==> config.mk <==
export PLATFORM = asap7
export DESIGN_NAME = instr_l1_refill_ctrl
export DESIGN_NICKNAME = d
export VERILOG_FILES = /design/src/rtl/instr_l1_refill_ctrl.sv
export SDC_FILE = /design/constraint.sdc
export NUM_CORES = 1
export LEC_CHECK = 0
export BUFFER_PORTS_ARGS = -buffer_cell BUFx2_ASAP7_75t_R
export CAP_MARGIN = 25
export CORE_MARGIN = 3
export CORE_UTILIZATION = 51
export CORNER = TC
export DETAILED_ROUTE_END_ITERATION = 12
export GPL_ROUTABILITY_DRIVEN = 0
export PLACE_DENSITY = 0.88
export SYNTH_ARGS = -nofsm -noshare
export SYNTH_HDL_FRONTEND = slang
export SYNTH_SLANG_ARGS = --single-unit
export TNS_END_PERCENT = 50
==> constraint.sdc <==
# times in ps, capacitances in fF
create_clock -name clk -period 600 [get_ports clk]
set_input_delay 120 -clock clk [delete_from_list [all_inputs] [get_ports clk]]
set_output_delay 120 -clock clk [all_outputs]
set_load 1 [all_outputs]
==> src/rtl/instr_l1_refill_ctrl.sv <==
// instr_l1_refill_ctrl: I-L1 miss/refill, flush sequencing and hit/miss statistics
module instr_l1_refill_ctrl #(
  parameter int ADDR_SIZE      = 14,
  parameter int WORD_SIZE      = 32,
  parameter int WORDS_PER_LINE = 8,
  parameter int CNT_BITS       = 16
) (
  input  logic                 clk,
  input  logic                 reset_n,
  input  logic                 cpu_req,
  input  logic [ADDR_SIZE-1:0] cpu_addr,
  output logic                 cpu_ready,
  output logic [WORD_SIZE-1:0] cpu_instr,
  input  logic                 flush,
  output logic                 cache_reset,
  output logic                 cache_we,
  output logic [ADDR_SIZE-1:0] cache_addr,
  output logic [WORD_SIZE-1:0] cache_data,
  input  logic                 cache_hit,
  input  logic [WORD_SIZE-1:0] cache_dout,
  output logic                 mem_req,
  output logic [ADDR_SIZE-1:0] mem_addr,
  input  logic                 mem_ack,
  input  logic                 mem_rvalid,
  input  logic [WORD_SIZE-1:0] mem_rdata,
  input  logic                 stats_clr,
  output logic [CNT_BITS-1:0]  hit_cnt,
  output logic [CNT_BITS-1:0]  miss_cnt
);
  localparam int OFF_BITS = $clog2(WORDS_PER_LINE);

  typedef enum logic [2:0] {IDLE, REQ, FILL, DONE, FLUSH} state_t;

  state_t                r_state;
  logic [ADDR_SIZE-1:0]  r_line;
  logic [OFF_BITS-1:0]   r_beat;
  logic                  r_pend;
  logic                  r_mem_req;
  logic                  r_cache_reset;
  logic [CNT_BITS-1:0]   r_hit_cnt;
  logic [CNT_BITS-1:0]   r_miss_cnt;
  logic                  w_idle;
  logic                  w_fill;
  logic                  w_miss;
  logic                  w_last;

  assign w_idle = r_state == IDLE;
  assign w_fill = r_state == FILL;
  assign w_miss = w_idle & ~flush & cpu_req & ~cache_hit;
  assign w_last = r_beat == OFF_BITS'(WORDS_PER_LINE - 1);

  assign cpu_ready   = w_idle & cpu_req & cache_hit & ~flush;
  assign cpu_instr   = w_idle ? cache_dout : '0;
  assign cache_addr  = w_idle ? cpu_addr : w_fill ? (r_line | ADDR_SIZE'(r_beat)) : '0;
  assign cache_we    = w_fill & mem_rvalid;
  assign cache_data  = w_fill ? mem_rdata : '0;
  assign mem_req     = r_mem_req;
  assign mem_addr    = r_mem_req ? r_line : '0;
  assign cache_reset = r_cache_reset;
  assign hit_cnt     = r_hit_cnt;
  assign miss_cnt    = r_miss_cnt;

  always_ff @(posedge clk or negedge reset_n) begin
    if (!reset_n) begin
      r_state       <= IDLE;
      r_line        <= '0;
      r_beat        <= '0;
      r_pend        <= 1'b0;
      r_mem_req     <= 1'b0;
      r_cache_reset <= 1'b0;
    end else begin
      // a flush seen mid-refill is parked until the line is complete
      r_pend <= (r_state != FLUSH) & (r_pend | (flush & ~w_idle));
      case (r_state)
        IDLE: begin
          if (flush) begin
            r_state       <= FLUSH;
            r_cache_reset <= 1'b1;
          end else if (w_miss) begin
            r_state   <= REQ;
            r_line    <= {cpu_addr[ADDR_SIZE-1:OFF_BITS], {OFF_BITS{1'b0}}};
            r_beat    <= '0;
            r_mem_req <= 1'b1;
          end
        end
        REQ: begin
          if (mem_ack) begin
            r_state   <= FILL;
            r_mem_req <= 1'b0;
          end
        end
        FILL: begin
          if (mem_rvalid) begin
            r_beat <= r_beat + OFF_BITS'(1);
            if (w_last) r_state <= DONE;
          end
        end
        DONE: begin
          if (r_pend | flush) begin
            r_state       <= FLUSH;
            r_cache_reset <= 1'b1;
          end else begin
            r_state <= IDLE;
          end
        end
        FLUSH: begin
          r_state       <= IDLE;
          r_cache_reset <= 1'b0;
        end
        default: r_state <= IDLE;
      endcase
    end
  end

  always_ff @(posedge clk or negedge reset_n) begin
    if (!reset_n) begin
      r_hit_cnt  <= '0;
      r_miss_cnt <= '0;
    end else if (stats_clr) begin
      r_hit_cnt  <= '0;
      r_miss_cnt <= '0;
    end else begin
      if (cpu_ready & ~&r_hit_cnt) r_hit_cnt <= r_hit_cnt + CNT_BITS'(1);
      if (w_miss & ~&r_miss_cnt) r_miss_cnt <= r_miss_cnt + CNT_BITS'(1);
    end
  end
endmodule

======== Word-level counts from Yosys, hierarchy flattened ========
Index checks and enable logic that the tools add are counted.
storage, ports and cells
  input bits .............................. 86
  word-level logic and storage cells ...... 84
  output and inout bits ................... 128
  register bits ........................... 52
cells by class
  $add $sub $neg .......................... 3
  equality and inequality tests ........... 14
  multiplexer cells ....................... 27
  bitwise operators ....................... 17
  reductions and logical operators ........ 15
operators by type and width
  operator                 number
  $mux W16                 4
  $mux W32                 2
  $mux W14                 3
  $add A16 B1 Y16 const B  2
  $reduce_and A16 Y1       2
  $mux W3                  9
  $or A14 B3 Y14           1
  $pmux W3 S4              1
  $reduce_and A4 Y1        3
  $and A1 B1 Y1            11
  $ne A2 B2 Y1 const B     5
  $reduce_bool A2 Y1       4
  $eq A3 B2 Y1 const B     2
  $eq A3 B3 Y1 const B     2
  $pmux W3 S2              1
  $reduce_and A3 Y1        2
  $mux W1                  5
  $ne A2 B1 Y1 const B     2
  $add A3 B1 Y3 const B    1
  $eq A3 B1 Y1 const B     1
  $logic_not A3 Y1         1
  $ne A3 B2 Y1 const B     1
  $ne A3 B3 Y1 const B     1
  $not A1 Y1               3
  other kinds (5)          7

======== Depth between registers and ports, before layout ========
Gate-level depths: netlist of the first run.
  depth in word-level cells ............... 7
  depth in mapped cells ................... 7

======== Least setup slack after synthesis of the first run ========
Ideal clock, no wire load.
  path kind ............................... reg-to-output
  start point ............................. register r_state[1]
  end point ............................... output cache_data[10]
  cell stages (with the launch flop) ...... 7
  arrival time ............................ 214.5 ps
  path buffers ............................ 3
  setup slack ............................. 265.5 ps
  cells stage by stage .................... DFFASRHQNx1 > BUFx2 > INVx1 > AND3x1 > BUFx2 > BUFx2 > AND2x2
between the ends
  longest elaborated chain between the ends .. 2
ends and longest elaborated chain
  item                      RTL line  RTL
  start: declaration        34        state_t r_state;
  start signal: assignment  65        r_state <= IDLE;
  start signal: assignment  77        r_state <= FLUSH;
  start signal: assignment  80        r_state <= REQ;
  $eq A3 B2 Y1              48        assign w_fill = r_state == FILL;
  $mux W32                  56        assign cache_data = w_fill ? mem_rdata : '0;
  end: declaration          18        output logic [WORD_SIZE-1:0] cache_data,
No other way between the ends.

======== Worst setup path after layout of the first run ========
  start point ............................. register r_state[1]
  end point ............................... output cache_data[30]
Same word-level chain as after synthesis.

==> results of run 1 <==
metrics by stage:
stage / cells / instance area, µm² / utilization [%]
floorplan: 451 / 52.4 / -
global placement: 707 / 68.0 / 72.8
detailed placement: 707 / 68.0 / 72.8
CTS: 715 / 68.9 / 73.8
global route: 715 / 68.9 / 73.8
finish: 715 / 68.9 / 73.8
metal layers:
layer / track usage [%] / up-vias / part of all wire (%)
M2: 15.1 / 2343 / 29
M5: 2.32 / 0 / 4.9
M7: 0 / - / 0
M6: 0 / 0 / 0
M3: 14.0 / 390 / 37
M1: - / 1736 / -
M4: 11.5 / 50 / 30
worst max path at each step:
stage | start | slack [ps] | to
after floorplan | r_state[1] | 265 | cache_data[10]
after global placement | r_state[1] | 181 | cache_data[27]
after detailed placement | r_state[1] | 172 | cache_data[25]
after CTS | r_state[1] | 100 | cache_data[25]
after global routing | r_state[1] | 77 | cache_data[27]
final | r_state[1] | 98 | cache_data[30]
cell usage after synthesis (4+ instances only):
cell         count
OR4x1           14
AOI21x1          5
NAND2x1          7
AO21x1          18
BUFx2           24
AND2x2          89
OA21x2           5
OR3x1           14
OR5x1            4
INVx1           59
AND3x1          18
AND4x1           7
DFFASRHQNx1     52
AO32x1          14
OAI21x1         13
NOR2x1          21
XNOR2x2         11
power groups by stage:
stage	sequential (mW)	combinational (mW)	clock [mW]
floorplan	0.115	0.179	0
detailed placement	0.125	0.270	0
finish	0.122	0.268	0.0604
CTS	0.122	0.271	0.0607
global route	0.124	0.285	0.0642
global placement	0.125	0.268	0
cell families after synthesis:
| logic type | Yosys count | synth area share (%) |
|---|---|---|
| xor gates and xnor gates | 12 | 3.87 |
| other | 2 | 0.175 |
| buffers and inverters | 85 | 9.10 |
| and+or+nand+nor | 185 | 34.0 |
| AOI/OAI and AO/OA | 62 | 13.5 |
| DFF | 52 | 39.3 |
cell type report:
type	count	area share, %
Multi-Input combinational cell	259	37.4
Sequential cell	52	28.6
Timing Repair Buffer	212	22.5
Inverter	59	3.74
Tie cell	55	3.49
Tap cell	70	2.96
Clock buffer	8	1.37
state kept, by name, indices dropped and copies added, names as in the netlist:
name	flops
r_state	3
r_pend	1
mem_req	1
cache_reset	1
hit_cnt	16
r_line	11
miss_cnt	16
r_beat	3
worst max-delay path, cell delays in order, from the launching register on:
cell and delay, ps:
DFFASRHQNx1 95, INVx1 32, AND3x1 120, AND2x2 47
BUFx2 22
layout by cell type (no fill, tap or decap), types with 14 or more instances in the layout:
cell type	instances
NOR2x1	21
TIEHIx1	52
AND3x1	18
AO21x1	18
BUFx2	215
DFFASRHQNx1	52
OR4x1	14
AND2x2	89
OR3x1	14
INVx1	59
AO32x1	14
==> flow_summary.json, run 1 <==
{
  "finalSetupTns_ps": 0,
  "num_vias": 4519,
  "clk_pin_slew_ps": 45,
  "slew_violations": 0,
  "max_freq_mhz": 1990,
  "clock-root-buffer": "BUFx2",
  "p_clk_share_pct": 13.4,
  "port_buffers": 210,
  "ioPinCount": 214,
  "worstHoldEndpoint": "cache_reset",
  "pre_cts_slack_ps": 172,
  "regArea_um2": 19.7,
  "crit_fanout": 37,
  "p_int_uw": 263,
  "grt_pass1_wl_um": 2650,
  "power_density_mw_per_mm2": 6530,
  "hold_buffers": 0,
  "firstDrtPassIters": 4,
  "sw_frac_of_total_pct": 41.7,
  "grt_pass1_vias": 4025,
  "cts_buffer_depth": 2,
  "worstPathRequired_ps": 480,
  "skew_ps": 7.68,
  "die_area_um2": 253,
  "syn_area_um2": 50.1,
  "hold_depth": 1,
  "crit_arrival_ps": 382,
  "wl_m2_um": 546,
  "ys_seq_area_share_pct": 39.3,
  "multi_input_area_um2": 25.8,
  "worstSetupStartpointType": "flop",
  "drive_gt1_share_pct": 51.8,
  "cts_tree": "done",
  "r2r-start": "r_state[2]",
  "ant_nets": 0,
  "wl_per_cell_um": 2.67,
  "num_rows": 35,
  "postCtsResizedCells": 0,
  "wl_m3_um": 702,
  "critPathKind": "reg -> out",
  "start_util_pct": 53.7,
  "max_slew.worst_pin.slew_ps": 253,
  "period_share_pct": 83.6,
  "numCtsBuffers": 5,
  "grt_max_degree": 53,
  "min-delay-start": "cache_reset",
  "coreArea_um2": 93.4,
  "synth_seq_cells": 52,
  "crit_path_end_kind": "output pin",
  "synthArstFlopShare_pct": 100,
  "synth.distinct_cells": 31,
  "wl_m4_um": 570,
  "ys_warn_count": 1,
  "routed_wl_um": 1910,
  "hold_viol_final": 0,
  "dr.first_iter.drc_count": 187,
  "fin_nets": 730,
  "syn_inst": 398,
  "synthFlopType": "DFFASRHQNx1",
  "fin_ws_ps": 98.4,
  "p_leak_nw": 57.3,
  "whs_ps": 60.3,
  "hold_path_class": "reg -> reg",
  "insertedDiodeCount": 0,
  "synth_top_area_share_pct": 39.3,
  "ff2ff_setup_slack_ps": 225,
  "postCtsSetupRepairBufs": 0,
  "die_w_um": 15.9,
  "die_h_um": 15.9,
  "peakVddDrop_v": 0.00257,
  "setup_violations": 0,
  "overflow": 0,
  "maxCapViolations": 0,
  "rsz0062_at_grt": "no",
  "avgSynthCellArea_um2": 0.126,
  "drc": 0,
  "synth_largest_area_cell": "DFFASRHQNx1",
  "reg2reg_depth": 6,
  "period_needed_ps": 502,
  "switchingPower_uw": 188,
  "pwr-share-comb_pct": 59.4,
  "fillCellCount": 504,
  "dpl.hpwl_um": 1640,
  "cts.sink_count": 52,
  "area_growth_pct": 37.5,
  "ys_top_cells_by_area": "DFFASRHQNx1 39%, AND2x2 16%, INVx1 5.1%",
  "finalPower_uw": 450,
  "grt_usage_pct": 8.54,
  "clkLatencyLatePin_ps": 60,
  "power_frac_seq_pct": 27.2,
  "r2r_end": "miss_cnt[4]",
  "status": "finished clean",
  "viasPerCell": 6.32,
  "htree_levels": 2,
  "slew_headroom_pct": 21.0
}
No activity file was read; power rests on OpenSTA's default activity.
==> inputs of run 2 (changes only) <==
--- a/config.mk
+++ b/config.mk
@@ -5,14 +5,15 @@
 export SDC_FILE = /design/constraint.sdc
 export NUM_CORES = 1
 export LEC_CHECK = 0
+export ABC_AREA = 1
 export BUFFER_PORTS_ARGS = -buffer_cell BUFx2_ASAP7_75t_R
 export CAP_MARGIN = 25
 export CORE_MARGIN = 3
-export CORE_UTILIZATION = 51
+export CORE_UTILIZATION = 50
 export CORNER = TC
 export DETAILED_ROUTE_END_ITERATION = 12
 export GPL_ROUTABILITY_DRIVEN = 0
-export PLACE_DENSITY = 0.88
+export PLACE_DENSITY = 0.83
 export SYNTH_ARGS = -nofsm -noshare
 export SYNTH_HDL_FRONTEND = slang
 export SYNTH_SLANG_ARGS = --single-unit
==> constraint.sdc (replaced) <==
# times in ps, capacitances in fF
create_clock -name clk -period 490 [get_ports clk]
set_input_delay 98 -clock clk [delete_from_list [all_inputs] [get_ports clk]]
set_output_delay 98 -clock clk [all_outputs]
set_load 1 [all_outputs]
==> flow_summary.json, run 2 <==
{
  "pre_cts_slack_ps": 84.1,
  "cpPeakStageDelay_ps": 74,
  "start_util_pct": 51.6,
  "crit_slowest_cell": "DFFASRHQNx1",
  "die_h_um": 17.1,
  "grt.busiest_layer": "M3",
  "status": "finished clean",
  "yosys-top-cells-count": "73 x AND2x2, 69 x NOR2x1, 68 x INVx1",
  "max_slew.worst_pin.slew_ps": 230,
  "cts_buffer_depth": 2,
  "path_cells": "INVx2, OR3x1, INVx1, BUFx3, AO22x1, BUFx2",
  "num_vias": 5080,
  "dr.first_iter.drc_count": 130,
  "synthFlopType": "DFFASRHQNx1",
  "r2r-start": "r_state[1]",
  "critPathKind": "reg -> out",
  "synthArstFlopShare_pct": 100,
  "crit_path_end_kind": "output pin",
  "synth_seq_cells": 52,
  "area_growth_pct": 30.2,
  "peakVddDrop_v": 0.00280,
  "hold_viol_final": 0,
  "slew_violations": 0,
  "synth_largest_area_cell": "DFFASRHQNx1",
  "period_share_pct": 88.2,
  "clock-root-buffer": "BUFx4",
  "ff2ff_setup_slack_ps": 94,
  "grt_pass1_wl_um": 2760,
  "cts_tree": "done",
  "firstDrtPassIters": 4,
  "grt_pass1_vias": 5077,
  "crit_arrival_ps": 334,
  "dpl.hpwl_um": 1620,
  "switchingPower_uw": 238,
  "drive_gt1_share_pct": 44.8,
  "routed_wl_um": 1870,
  "sw_frac_of_total_pct": 42.0,
  "postCtsSetupRepairBufs": 0,
  "hold_buffers": 0,
  "fin_ws_ps": 58.0,
  "worstHoldEndpoint": "miss_cnt[15]",
  "setup_violations": 0,
  "period_needed_ps": 432,
  "p_leak_nw": 64.6,
  "p_clk_share_pct": 9.8,
  "worstSetupStartpointType": "flop",
  "power_density_mw_per_mm2": 7090,
  "worstPathRequired_ps": 392,
  "yosysMostFrequentCell": "AND2x2",
  "die_w_um": 17.1,
  "port_buffers": 210,
  "syn_inst": 497,
  "slew_headroom_pct": 28.1,
  "grt_usage_pct": 7.53,
  "num_rows": 40,
  "grt.m4_usage_pct": 6.45,
  "maxCapViolations": 0,
  "grt_max_degree": 53,
  "grtUsagem2_pct": 11.3,
  "hold_depth": 1,
  "synth_top_area_share_pct": 32.1,
  "die_area_um2": 292,
  "layout_commonest_cell": "BUFx2",
  "fillCellCount": 635,
  "numCtsBuffers": 5,
  "ioPinCount": 214,
  "htree_levels": 2,
  "final_cell_mix": "210 x BUFx2, 73 x AND2x2, 69 x NOR2x1",
  "ys_warn_count": 1,
  "finalSetupTns_ps": 0,
  "reg2reg_depth": 8,
  "avgSynthCellArea_um2": 0.123,
  "fin_nets": 832,
  "syn_area_um2": 61.4,
  "r2r_end": "miss_cnt[6]",
  "drc": 0,
  "pwr-share-comb_pct": 63.5,
  "clk_pin_slew_ps": 26,
  "ys_top_cells_by_area": "DFFASRHQNx1 32%, AND2x2 10%, NOR2x1 9.8%",
  "ys_seq_area_share_pct": 32.1,
  "p_int_uw": 329,
  "overflow": 0,
  "clkLatencyLatePin_ps": 58,
  "hold_path_class": "reg -> reg",
  "postCtsResizedCells": 0,
  "coreArea_um2": 119,
  "synth.distinct_cells": 30,
  "min-delay-start": "miss_cnt[15]",
  "viasPerCell": 6.17,
  "cts.sink_count": 52,
  "rsz0062_at_grt": "no",
  "skew_ps": 4.39,
  "max_freq_mhz": 2310,
  "insertedDiodeCount": 0,
  "crit_fanout": 49,
  "ant_nets": 0,
  "wl_per_cell_um": 2.26,
  "grt_use_m3_pct": 14.6,
  "power_frac_seq_pct": 26.7
}
==> run 2: power by group through the flow <==
stage                     Clock (mW)  Combinational, mW  Sequential (mW)
after floorplan                    0              0.231            0.146
after global placement             0              0.360            0.154
after detailed placement           0              0.366            0.154
after CTS                     0.0558              0.367            0.151
after global routing          0.0593              0.384            0.153
final                         0.0554              0.360            0.151
==> run 2: cell families after synthesis <==
| family | Yosys count | synth area share, % |
|---|---|---|
| compound gates | 108 | 19.3 |
| xor+xnor | 9 | 2.35 |
| buf+inv | 96 | 8.96 |
| flops | 52 | 32.1 |
| other cells | 2 | 0.143 |
| simple gates | 230 | 37.1 |
==> run 2: layout make-up <==
type	instances	area (µm²)	area share, %
multi-input combinational	347	36.1	45.1
sequential	52	19.7	24.7
timing repair buffer	214	15.7	19.7
inverter	71	3.15	3.94
tie	55	2.41	3.01
tap	80	2.33	2.92
clock buffer	5	0.510	0.639
==> run 2: worst max-delay path by stage <==
| stage | slack [ps] | to | cells past startpoint | from |
|---|---|---|---|---|
| 4_1_cts | 56 | cpu_ready | 5 | r_state[1] |
| 6_report | 58 | cache_addr[3] | 6 | r_state[2] |
| 3_3_place_gp | 94 | hit_cnt[4] | 7 | r_state[1] |
| 2_1_floorplan | 154 | cache_data[10] | 6 | r_state[2] |
| 3_5_place_dp | 84 | hit_cnt[4] | 7 | r_state[1] |
| 5_1_grt | 42 | cpu_ready | 5 | r_state[1] |
==> run 2: routing by layer <==
| layer | vias to the layer above | routed length [µm] |
|---|---|---|
| M7 | - | 0 |
| M6 | 0 | 0 |
| M5 | 0 | 240 |
| M4 | 150 | 346 |
| M3 | 383 | 828 |
| M2 | 2563 | 449 |
| M1 | 1984 | - |
==> run 2: metrics by stage <==
step	total power, mW	hold WS [ps]	cells	area (µm²)	utilization [%]
6_report	0.567	58.1	824	79.9	67.2
5_1_grt	0.596	56.9	824	79.9	67.2
4_1_cts	0.574	58.0	823	79.8	67.0
3_5_place_dp	0.520	59.3	818	79.2	66.6
3_3_place_gp	0.513	58.2	818	79.2	66.6
2_1_floorplan	0.377	56.4	550	63.7	-
==> run 2: worst max-delay path: cells and delay by family (launching register included) <==
kind | cells | cell delay, ps
AO/OA/AOI/OAI | 1 | 35
flip-flops | 1 | 74
buffers and inverters | 4 | 113
AND/OR/NAND/NOR | 1 | 45
==> inputs of run 3 (changes only) <==
--- a/config.mk
+++ b/config.mk
@@ -13,6 +13,7 @@
 export CORNER = TC
 export DETAILED_ROUTE_END_ITERATION = 12
 export GPL_ROUTABILITY_DRIVEN = 0
+export HOLD_SLACK_MARGIN = 12.0
 export PLACE_DENSITY = 0.83
 export SYNTH_ARGS = -nofsm -noshare
 export SYNTH_HDL_FRONTEND = slang
==> constraint.sdc (replaced) <==
# times in ps, capacitances in fF
create_clock -name clk -period 490 [get_ports clk]
set_input_delay 24.5 -clock clk [delete_from_list [all_inputs] [get_ports clk]]
set_output_delay 24.5 -clock clk [all_outputs]
set_load 1 [all_outputs]
==> flow_summary.json, run 3 (synthesis gave the netlist of run 2 again) <==
{
  "status": "finished clean",
  "ant_nets": 0,
  "period_share_pct": 83.1,
  "slew_headroom_pct": 27.5,
  "dr.first_iter.drc_count": 140,
  "peakVddDrop_v": 0.00239,
  "maxCapViolations": 0,
  "cts.sink_count": 52,
  "slew_violations": 0,
  "multi_input_area_um2": 36.1,
  "finalSetupTns_ps": 0,
  "crit_arrival_ps": 382,
  "whs_ps": 15.9,
  "wl_per_cell_um": 2.18,
  "num_vias": 5245,
  "min-delay-start": "mem_rvalid",
  "r2r-start": "r_state[1]",
  "skew_ps": 5.63,
  "top_layer_used": "M5",
  "startpoint": "r_state[2]",
  "area_growth_pct": 34.3,
  "wl_m4_um": 344,
  "clk_pin_slew_ps": 28,
  "fillCellCount": 643,
  "hold_viol_final": 0,
  "port_buffers": 210,
  "routed_wl_um": 1870,
  "grt_max_degree": 53,
  "fin_nets": 862,
  "regArea_um2": 19.7,
  "hold_buffers": 30,
  "worstHoldEndpoint": "r_beat[0]",
  "power_density_mw_per_mm2": 7100,
  "clock-root-buffer": "BUFx4",
  "reg2reg_depth": 8,
  "overflow": 0,
  "die_area_um2": 292,
  "path_buf_inv": 4,
  "max_slew.worst_pin.slew_ps": 232,
  "crit_slowest_cell": "DFFASRHQNx1",
  "die_h_um": 17.1,
  "cpPeakStageDelay_ps": 74,
  "period_needed_ps": 407,
  "crit_path_end_kind": "output pin",
  "grt_usage_pct": 7.52,
  "insertedDiodeCount": 0,
  "fin_cells": 857,
  "numCtsBuffers": 5,
  "start_util_pct": 51.6,
  "layout_commonest_cell": "BUFx2",
  "num_rows": 40,
  "worstPathRequired_ps": 466,
  "dpl.hpwl_um": 1600,
  "htree_levels": 2,
  "worstSetupStartpointType": "flop",
  "drc": 0,
  "max_freq_mhz": 2460,
  "rsz0062_at_grt": "no",
  "postCtsResizedCells": 0,
  "viasPerCell": 6.12,
  "wl_m3_um": 829,
  "grt_pass1_wl_um": 2770,
  "pre_cts_slack_ps": 129,
  "ff2ff_setup_slack_ps": 124,
  "final_cell_mix": "242 x BUFx2, 73 x AND2x2, 69 x NOR2x1",
  "die_w_um": 17.1,
  "p_leak_nw": 67.0,
  "critPathKind": "reg -> out",
  "coreArea_um2": 119,
  "hold_path_class": "in -> reg",
  "ioPinCount": 214,
  "r2r_end": "miss_cnt[4]",
  "place_inst": 819,
  "crit_fanout": 30,
  "setup_violations": 0,
  "clkLatencyLatePin_ps": 60,
  "drive_gt1_share_pct": 47.1,
  "postCtsSetupRepairBufs": 0,
  "wl_m2_um": 459,
  "cts_buffer_depth": 2,
  "fin_ws_ps": 83.0,
  "hold_depth": 4,
  "grt_pass1_vias": 5137,
  "firstDrtPassIters": 2,
  "critPathTopFamily": "buffers and inverters",
  "cts_tree": "done",
  "path_cells": "INVx2, OR3x1, INVx1, BUFx3, AND2x2, BUFx2"
}
[run 3: changes by cell type in the layout (fill, tap and decap cells not counted)]
cell / previous run / this run
BUFx8: 0 / 1
BUFx2: 210 / 242
[run 3: tightest hold or removal path, stage by stage]
cell,delay [ps]
BUFx2,15
BUFx2,18
AO21x1,19
OA21x2,16
[run 3: per-stage QoR]
| step | instance area [µm²] | total power, mW | util [%] |
|---|---|---|---|
| after floorplan | 63.7 | 0.377 | - |
| after global placement | 79.2 | 0.513 | 66.6 |
| after detailed placement | 79.4 | 0.519 | 66.7 |
| after CTS | 82.4 | 0.590 | 69.3 |
| after global routing | 82.4 | 0.614 | 69.3 |
| final | 82.4 | 0.585 | 69.3 |
[run 3: worst max path at each step]
stage / end / cells past startpoint
floorplan: miss_cnt[12] / 9
global placement: miss_cnt[6] / 8
detailed placement: miss_cnt[4] / 8
CTS: cache_data[27] / 6
global route: cache_data[27] / 6
finish: cache_data[28] / 6
[run 3: area by class of cell]
cell class,count,area share [%]
tap,80,2.83
clock buffer,8,1.01
tie,55,2.92
inverter,71,3.82
multi-input combinational,347,43.8
timing repair buffer,244,21.7
sequential,52,23.9
[run 3: power by group]
part	switching, mW	internal (mW)	leakage, nW
clock	0.0378	0.0294	0.972
combinational	0.175	0.192	57.7
sequential	0.0302	0.121	8.29
total	0.243	0.343	67.0
[run 3: per-layer routing]
metal | GRT usage (%) | vias up
M7 | 0 | -
M6 | 0 | 0
M5 | 4.70 | 0
M4 | 6.76 | 147
M3 | 14.4 | 391
M2 | 11.5 | 2660
M1 | - | 2047
